File: config.mk
export PLATFORM = ihp-sg13g2
export DESIGN_NAME = snn_timestep_scheduler
export DESIGN_NICKNAME = d
export VERILOG_FILES = /design/src/rtl/snn_sched_pkg.sv /design/src/rtl/snn_tick_prescaler.sv /design/src/rtl/snn_timestep_scheduler.sv
export SDC_FILE = /design/constraint.sdc
export NUM_CORES = 1
export LEC_CHECK = 0
export BUFFER_PORTS_ARGS = -buffer_cell sg13g2_buf_4
export CELL_PAD_IN_SITES_DETAIL_PLACEMENT = 1
export CELL_PAD_IN_SITES_GLOBAL_PLACEMENT = 2
export CORE_ASPECT_RATIO = 2
export CORE_MARGIN = 18
export CORE_UTILIZATION = 40
export DETAILED_ROUTE_END_ITERATION = 6
export MAX_ROUTING_LAYER = Metal4
export PLACE_DENSITY = 0.93
export SLEW_MARGIN = 20
export SYNTH_ARGS = -nofsm -noshare
export SYNTH_HDL_FRONTEND = slang
export SYNTH_SLANG_ARGS = --single-unit
File: constraint.sdc
create_clock -name system_clock -period 1.85 [get_ports system_clock]
set_clock_uncertainty 0.1 [all_clocks]
set_input_delay 0.37 -clock system_clock [delete_from_list [all_inputs] [get_ports system_clock]]
set_output_delay 0.37 -clock system_clock [all_outputs]
set_load 0.02 [all_outputs]
File: src/rtl/snn_sched_pkg.sv
// Shared definitions for the SNN timestep scheduler.
//   sched_state_t  : per-timestep sequencing states
//   NUM_LAYERS_DEF : default number of layers sequenced per timestep
//   MIN_DIV        : smallest div_value that never drops a tick when every
//                    layer answers in its first WAIT_DONE cycle
package snn_sched_pkg;

  localparam int unsigned NUM_LAYERS_DEF = 2;
  localparam int unsigned MIN_DIV        = 3 + 2 * NUM_LAYERS_DEF;

  typedef enum logic [2:0] {
    ST_IDLE,
    ST_WAIT_TICK,
    ST_LATCH,
    ST_SHIFT,
    ST_LAYER,
    ST_WAIT_DONE,
    ST_PUBLISH
  } sched_state_t;

endpackage

File: src/rtl/snn_tick_prescaler.sv
// Timestep prescaler: emits a one-cycle tick every div_value+1 cycles while
// enable is high; the counter is held at zero whenever enable is low.
//   system_clock : block clock
//   reset        : asynchronous, active-high
//   enable       : count only while high (input_ready)
//   div_value    : period minus one, sampled live
//   tick         : high for the cycle in which count equals div_value
module snn_tick_prescaler #(
  parameter int unsigned DIV_WIDTH = 8
) (
  input  logic                 system_clock,
  input  logic                 reset,
  input  logic                 enable,
  input  logic [DIV_WIDTH-1:0] div_value,
  output logic                 tick
);

  logic [DIV_WIDTH-1:0] count;

  assign tick = enable && (count == div_value);

  always_ff @(posedge system_clock or posedge reset) begin
    if (reset) begin
      count <= '0;
    end else if (!enable || tick) begin
      count <= '0;
    end else begin
      count <= count + 1'b1;
    end
  end

endmodule

File: src/rtl/snn_timestep_scheduler.sv
// SNN timestep scheduler: on each prescaler tick runs one timestep
// (latch input spikes, shift delay lines, start each layer in turn and wait
// for it, publish outputs). Shadow configuration commits are deferred to
// IDLE / WAIT_TICK cycles so a timestep never sees half-written parameters.
//   system_clock, reset : clock, asynchronous active-high reset
//   input_ready         : level, run timesteps while high
//   div_value           : timestep period = div_value+1 cycles
//   cfg_update_req      : pulse, shadow configuration changed
//   layer_done          : per-layer completion, sampled only in WAIT_DONE
//   cfg_commit          : pulse, copy shadow config to active registers
//   spike_latch         : pulse, capture input spike registers
//   delay_shift         : pulse, advance all delay lines
//   layer_start         : one-hot pulse, start layer idx
//   data_valid_out      : pulse, output spikes valid
//   timestep_count      : completed timesteps in current run (wraps)
//   busy                : high in any state except IDLE
//   overrun             : sticky, a tick arrived outside WAIT_TICK
module snn_timestep_scheduler
  import snn_sched_pkg::*;
#(
  parameter int unsigned DIV_WIDTH  = 8,
  parameter int unsigned NUM_LAYERS = NUM_LAYERS_DEF,
  parameter int unsigned TS_WIDTH   = 16
) (
  input  logic                  system_clock,
  input  logic                  reset,
  input  logic                  input_ready,
  input  logic [DIV_WIDTH-1:0]  div_value,
  input  logic                  cfg_update_req,
  input  logic [NUM_LAYERS-1:0] layer_done,
  output logic                  cfg_commit,
  output logic                  spike_latch,
  output logic                  delay_shift,
  output logic [NUM_LAYERS-1:0] layer_start,
  output logic                  data_valid_out,
  output logic [TS_WIDTH-1:0]   timestep_count,
  output logic                  busy,
  output logic                  overrun
);

  localparam int unsigned          IDX_WIDTH = (NUM_LAYERS > 1) ? $clog2(NUM_LAYERS) : 1;
  localparam logic [IDX_WIDTH-1:0] LAST_IDX  = IDX_WIDTH'(NUM_LAYERS - 1);

  sched_state_t          state;
  logic [IDX_WIDTH-1:0]  idx;
  logic                  tick;
  logic                  cfg_pending;
  logic                  pend_after;
  logic [NUM_LAYERS-1:0] next_layer_onehot;

  snn_tick_prescaler #(
    .DIV_WIDTH (DIV_WIDTH)
  ) u_prescaler (
    .system_clock (system_clock),
    .reset        (reset),
    .enable       (input_ready),
    .div_value    (div_value),
    .tick         (tick)
  );

  // Pending state after this cycle: the commit that is firing now retires
  // the old request, while a request arriving now re-arms it.
  assign pend_after = (cfg_pending && !cfg_commit) || cfg_update_req;

  always_comb begin
    next_layer_onehot = '0;
    for (int unsigned i = 0; i < NUM_LAYERS; i++) begin
      if (i == 32'(idx) + 32'd1) begin
        next_layer_onehot[i] = 1'b1;
      end
    end
  end

  // cfg_commit is registered, so it is loaded with pend_after only on
  // transitions whose destination is IDLE or WAIT_TICK; this makes the
  // commit coincide with a quiet cycle in which cfg_pending is set.
  always_ff @(posedge system_clock or posedge reset) begin
    if (reset) begin
      state          <= ST_IDLE;
      idx            <= '0;
      cfg_pending    <= 1'b0;
      cfg_commit     <= 1'b0;
      spike_latch    <= 1'b0;
      delay_shift    <= 1'b0;
      layer_start    <= '0;
      data_valid_out <= 1'b0;
      timestep_count <= '0;
      busy           <= 1'b0;
      overrun        <= 1'b0;
    end else begin
      cfg_commit     <= 1'b0;
      spike_latch    <= 1'b0;
      delay_shift    <= 1'b0;
      layer_start    <= '0;
      data_valid_out <= 1'b0;
      cfg_pending    <= pend_after;

      // Ticks outside WAIT_TICK are dropped; leaving IDLE below overrides.
      if (tick && (state != ST_WAIT_TICK)) begin
        overrun <= 1'b1;
      end

      case (state)
        ST_IDLE: begin
          cfg_commit <= pend_after;
          if (input_ready) begin
            state          <= ST_WAIT_TICK;
            busy           <= 1'b1;
            timestep_count <= '0;
            overrun        <= 1'b0;
          end
        end

        ST_WAIT_TICK: begin
          if (tick) begin
            state       <= ST_LATCH;
            spike_latch <= 1'b1;
          end else begin
            cfg_commit <= pend_after;
            if (!input_ready) begin
              state <= ST_IDLE;
              busy  <= 1'b0;
            end
          end
        end

        ST_LATCH: begin
          state       <= ST_SHIFT;
          delay_shift <= 1'b1;
        end

        ST_SHIFT: begin
          state       <= ST_LAYER;
          idx         <= '0;
          layer_start <= NUM_LAYERS'(1);
        end

        ST_LAYER: begin
          state <= ST_WAIT_DONE;
        end

        ST_WAIT_DONE: begin
          if (layer_done[idx]) begin
            if (idx == LAST_IDX) begin
              state          <= ST_PUBLISH;
              data_valid_out <= 1'b1;
              timestep_count <= timestep_count + 1'b1;
            end else begin
              state       <= ST_LAYER;
              idx         <= idx + 1'b1;
              layer_start <= next_layer_onehot;
            end
          end
        end

        ST_PUBLISH: begin
          cfg_commit <= pend_after;
          if (input_ready) begin
            state <= ST_WAIT_TICK;
          end else begin
            state <= ST_IDLE;
            busy  <= 1'b0;
          end
        end

        default: begin
          state <= ST_IDLE;
          busy  <= 1'b0;
        end
      endcase
    end
  end

endmodule

== Yosys cells after proc, flatten, opt, wreduce, memory -nomap -nowiden ==
Cells that the tools add are included.
Word-level totals
  bits in registers: 37
  input port bits: 14
  output and inout bits: 24
  word-level logic and storage cells: 86
Cells by class
  add/subtract/negate cells: 4
  order comparisons: 1
  equality and inequality tests: 14
  muxes and demuxes: 37
  bitwise logic cells: 1
  reduce and logical (&&, ||, !) cells: 17
Operators with widths (count)
  16-bit two-way mux: 3
  32-bit zero test: 1
  16-bit case mux with 2 select lines: 1
  3-bit case mux with 7 select lines: 1
  1-bit two-way mux: 20
  16-bit by 1-bit adder with 16-bit output, second input constant: 1
  3-bit two-way mux: 4
  3-bit equality test, second input constant: 3
  8-bit by 1-bit adder with 8-bit output, second input constant: 1
  8-bit equality test: 1
  8-bit two-way mux: 1
  2-bit != test, second input constant: 4
  3-bit by 2-bit equality test with 1-bit output, second input constant: 2
  2-bit two-way mux: 3
  3-bit AND reduction: 2
  1-bit case mux with 2 select lines: 2
  1-bit case mux with 4 select lines: 1
  2-bit case mux with 2 select lines: 1
  4-bit AND reduction: 1
  2-bit nonzero test: 2
  4-bit OR reduction: 1
  3-bit by 1-bit equality test with 1-bit output, second input constant: 1
  1-bit logical AND: 3
  3-bit zero test: 1
  other kinds (11): 13

== Longest topological paths before layout ==
  depth after elaboration: 6
  depth in mapped cells: 8
  depth with buffers taken out: 5

== Cells and area by module ==
From an unflattened synthesis, not the netlist that was laid out.
Unflattened totals
  cells, all modules: 196
  area total of the unflattened synthesis: 3405.6 um^2
By module, submodules not included
  snn_timestep_scheduler: instances 1, cells an instance 152, area an instance 2618.1 um^2, seq. area each 1420.7 um^2
  snn_tick_prescaler: instances 1, cells an instance 44, area an instance 787.4 um^2, seq. area each 391.9 um^2

== Worst setup path after synthesis ==
OpenSTA, ideal clock, no wires.
  kind: input-to-reg
  start point: in layer_done[0]
  end point: reg timestep_count[4]
  arrival: 1.024 ns
  required time: 1.626 ns
  path slack: 0.602 ns
  stages: 7
  buffers on the path: 2
  cells stage by stage: mux2_1 > o21ai_1 > buf_2 > buf_8 > nor4_1 > xnor2_1 > nor2_1
On the way
  cells in the longest elaborated chain, start to end: 4
Ends and longest elaborated chain
  start, declared: RTL line snn_timestep_scheduler.sv:30  | input logic [NUM_LAYERS-1:0] layer_done,
  1-bit two-way mux (implied by the code) (2 in series): RTL line snn_timestep_scheduler.sv:143  | if (layer_done[idx]) begin
  2-bit != test (no line)
  4-bit AND reduction (no line)
  end signal, assigned: RTL line snn_timestep_scheduler.sv:147  | timestep_count <= timestep_count + 1'b1;
  end, declared: RTL line snn_timestep_scheduler.sv:36  | output logic [TS_WIDTH-1:0] timestep_count,
Every way passes these cells. The select of a mux whose other input is x is not followed.
A chain may end at the register's enable or synchronous reset.

== Final worst setup path ==
  start point: reg state[0]
  end point: reg timestep_count[9]
On the way
  cells in the longest elaborated chain, start to end: 3
  elaborated cells between the ends (all ways): 8
  those cells by class: eq/ne: 4; mux: 1; reduce/logical: 3
Ends and longest elaborated chain
  start, declared: RTL line snn_timestep_scheduler.sv:44  | sched_state_t state;
  start signal, assigned: RTL line snn_timestep_scheduler.sv:79  | state <= ST_IDLE;
  start signal, assigned: RTL line snn_timestep_scheduler.sv:107  | state <= ST_WAIT_TICK;
  start signal, assigned: RTL line snn_timestep_scheduler.sv:116  | state <= ST_LATCH;
  3-bit equality test / 3-bit zero test (equally long branches): RTL line snn_timestep_scheduler.sv:103  | case (state)
  2-bit != test (no line) / 2-bit nonzero test (equally long branches)
  4-bit AND reduction (no line)
Parallel ways exist; a longest one is shown, timed or not.

==> impl_metrics.tcl <==
set metrics [dict create \
    outcome "complete, no violations" \
    worstPathBufferInverterCount 1 \
    worst_case_clock_buffer_depth 2 \
    worstSetupStartpointType "flip-flop" \
    final.fill_count 571 \
    wl_per_cell_um 25.5 \
    critical_path.cell_chain "nand3b_1, o21ai_1, buf_2, nor4_1, xnor2_1, nor2_1" \
    fraction_of_final_layout_cells_with_drive_strength_greater_than_1_pct 20.6 \
    cts.clk_slew.worst_paths_ps 40 \
    antenna_found_initial 0 \
    effective_utilization_at_floorplan_pct 41.2 \
    routed-via-count 1500 \
    leakage_power_figure_nw 260 \
    ys_ff_latch 37 \
    tritoncts.num_buffers 9 \
    post_synth_instance_area_mm2 0.00343 \
    drt_pass1_iterations 4 \
    critical_path_arrival_ps 1510 \
    grt_max_degree 9 \
    routed_wirelength_um 6430 \
    setup.worst_path.end_class "flip-flop" \
    timing.setup.critical_path_class "flip-flop to flip-flop" \
    postCtsResizedCells 0 \
    synth.distinct_cells 29 \
    rsz0062_at_grt "false" \
    tapcell.inserted 0 \
    slew_headroom_pct 87.1 \
    sequential_cell_area_mm2 0.00181 \
    io_pins 38 \
    cts_hold_repair.buffers 0 \
    die-width_um 101 \
    syn-num-nets 208 \
    post-route-drc-count 0 \
    die_h_um 167 \
    syn-instance-count 194 \
    number_of_nets_in_the_final_layout 265 \
    cp_max_fo 8 \
    critical_path.max_stage_delay_ps 340 \
    final_period_minus_worst_setup_slack_ps 1510 \
    peak_supply_drop_v 0.00342 \
    ctsRootBufferMaster "buf_4" \
    grt_first_pass_wirelength_um 10600 \
    syn_avg_cell_area_um2 17.7 \
    synth-seq-area-share_pct 52.9 \
    critPathTopFamily "simple AND/OR/NAND/NOR gates" \
    timing.hold.worst.class "input pin to flip-flop" \
    finalHoldViolations 0 \
    worst-endpoint-required_ps 1850 \
    drv.max_cap_violation_count 0 \
    final.period_utilization_pct 81.5 \
    finish.utilization_pct 49.5 \
    inserted_diodes 0 \
    numClockSinks 37 \
    die-area_mm2 0.0169 \
    port_bufs 37 \
    detailedRoute.firstIterationViolations 90 \
    place_hpwl_um 5010 \
    tns_ps 0 \
    std_cell_rows 34 \
    gp_congestion 0.604 \
    design.core.area_mm2 0.00833 \
    synthesis.yosys.warnings 1 \
    report.power.total_mw 2.31 \
    grt_use_total_pct 8.12 \
    setup_viol 0 \
    cts_post_setup_buffers_inserted 0 \
    slew_violations 0 \
    critical_path.slowest_cell "o21ai_1" \
    worst-slew-pin-transition_ps 323 \
    clkLatencyLatePin_ps 220 \
    ctsHtreeMaxLevel 3 \
    clock_tree_from_tritoncts "built" \
    max_clock_freq_mhz 664 \
    area.growth.synth_to_final_pct 20.3 \
    antenna_left 0 \
    drt-vias-per-instance 5.95 \
    power.density_cell_area_mw_per_mm2 561 \
    first_global_vias 1600 \
    multi_input_comb_area_mm2 0.00143 \
    overflow 0 \
    drv_fanout 0 \
]
[power breakdown]
| part | internal (mW) | switching [mW] |
|---|---|---|
| combinational | 0.251 | 0.336 |
| clock | 0.183 | 0.183 |
| sequential | 1.27 | 0.0887 |
| total | 1.70 | 0.608 |
[area by class of cell]
cell class,instances,area share [%]
inverter,12,1.58
multi-input combinational,136,34.6
timing repair buffer,55,16.3
clock inverter,3,0.396
sequential,37,44.0
clock buffer,9,3.17
[stage by stage]
stage / instance area, um^2 / hold WS, ps / setup slack [ps] / cells
2_1_floorplan: 3430 / 192 / 529 / 194
3_3_place_gp: 3980 / 204 / 350 / 240
4_1_cts: 4120 / 191 / 343 / 252
5_1_grt: 4120 / 176 / 167 / 252
3_5_place_dp: 3980 / 210 / 330 / 240
6_report: 4120 / 206 / 343 / 252
[final timing paths]
| kind | from | slack [ps] | end | cells past startpoint |
|---|---|---|---|---|
| hold reg to reg | busy$_DFFE_PP0P_ | 220 | busy$_DFFE_PP0P_ | 2 |
| setup reg to reg | state[0]$_DFFE_PP0P_ | 340 | timestep_count[9]$_DFFE_PP0P_ | 6 |
| min in group asynchronous | reset | 360 | overrun$_DFF_PP0_ | 2 |
| setup / recovery | state[0]$_DFFE_PP0P_ | 340 | timestep_count[9]$_DFFE_PP0P_ | 6 |
| hold / removal | layer_done[0] | 210 | layer_start[1]$_DFF_PP0_ | 3 |
| max in group asynchronous | reset | 870 | idx$_DFFE_PP0P_ | 4 |
[metal layers]
metal | part of all wire [%] | GRT usage, % | vias to the layer above | routed length, um
Metal4 | 3.5 | 0.114 | 0 | 223
Metal3 | 35 | 7.08 | 32 | 2280
Metal2 | 61 | 17.5 | 673 | 3930
Metal5 | 0 | - | - | 0
Metal1 | - | - | 795 | -
[state kept, by name (all words and copies together) (netlist names)]
signal             cells
u_prescaler.count      8
layer_start            2
idx                    1
timestep_count        16
cfg_pending            1
overrun                1
delay_shift            1
busy                   1
state                  3
data_valid_out         1
cfg_commit             1
spike_latch            1
[worst reg2reg max path: stages, from the launching register on]
cell	delay, ps
dfrbpq_1	260
nand3b_1	230
o21ai_1	340
buf_2	210
nor4_1	80
xnor2_1	110
nor2_1	60
[cell usage after synthesis (all sizes together)]
library cell / instances / area share [%]
nor4: 10 / 3.5
inv: 12 / 1.9
nand3: 8 / 2.1
nor3: 7 / 1.9
nor2b: 1 / 0.26
a21o: 4 / 1.5
nand2b: 2 / 0.53
nand2: 8 / 1.7
mux2: 2 / 1.1
xor2: 4 / 1.7
and2: 2 / 0.53
or2: 5 / 1.4
nand3b: 3 / 1.1
or4: 2 / 0.85
nor2: 31 / 6.7
and4: 1 / 0.42
o21ai: 6 / 1.6
nand4: 4 / 1.3
buf: 9 / 3.6
a21oi: 10 / 2.6
dfrbpq: 37 / 53
xnor2: 25 / 11
and3: 1 / 0.37
[cells in the final DEF, fill, tap and decap left out, types with 2 or more instances in the layout]
cell type	n
or2_2	2
nand4_1	4
or2_1	3
nor4_1	9
xnor2_1	25
nand2_1	8
o21ai_1	6
nand3b_1	3
mux2_1	2
a21oi_1	10
nand2b_1	2
nor2_1	30
and2_1	2
a21o_1	4
buf_4	46
dfrbpq_1	37
nand3_1	8
inv_1	15
buf_1	16
nor3_1	7
xor2_1	4
buf_2	2
or4_1	2
[cells by family (layout without fill, tap and decap cells)]
| kind of cell | after synthesis | count (layout) | share of synthesized area (%) |
|---|---|---|---|
| flip-flops | 37 | 37 | 52.9 |
| buffers and inverters | 21 | 79 | 5.50 |
| AND/OR/NAND/NOR | 85 | 85 | 22.6 |
| XOR/XNOR | 29 | 29 | 12.3 |
| AO/OA/AOI/OAI | 20 | 20 | 5.71 |
| multiplexers | 2 | 2 | 1.06 |
(Power assumes the default switching activity.)
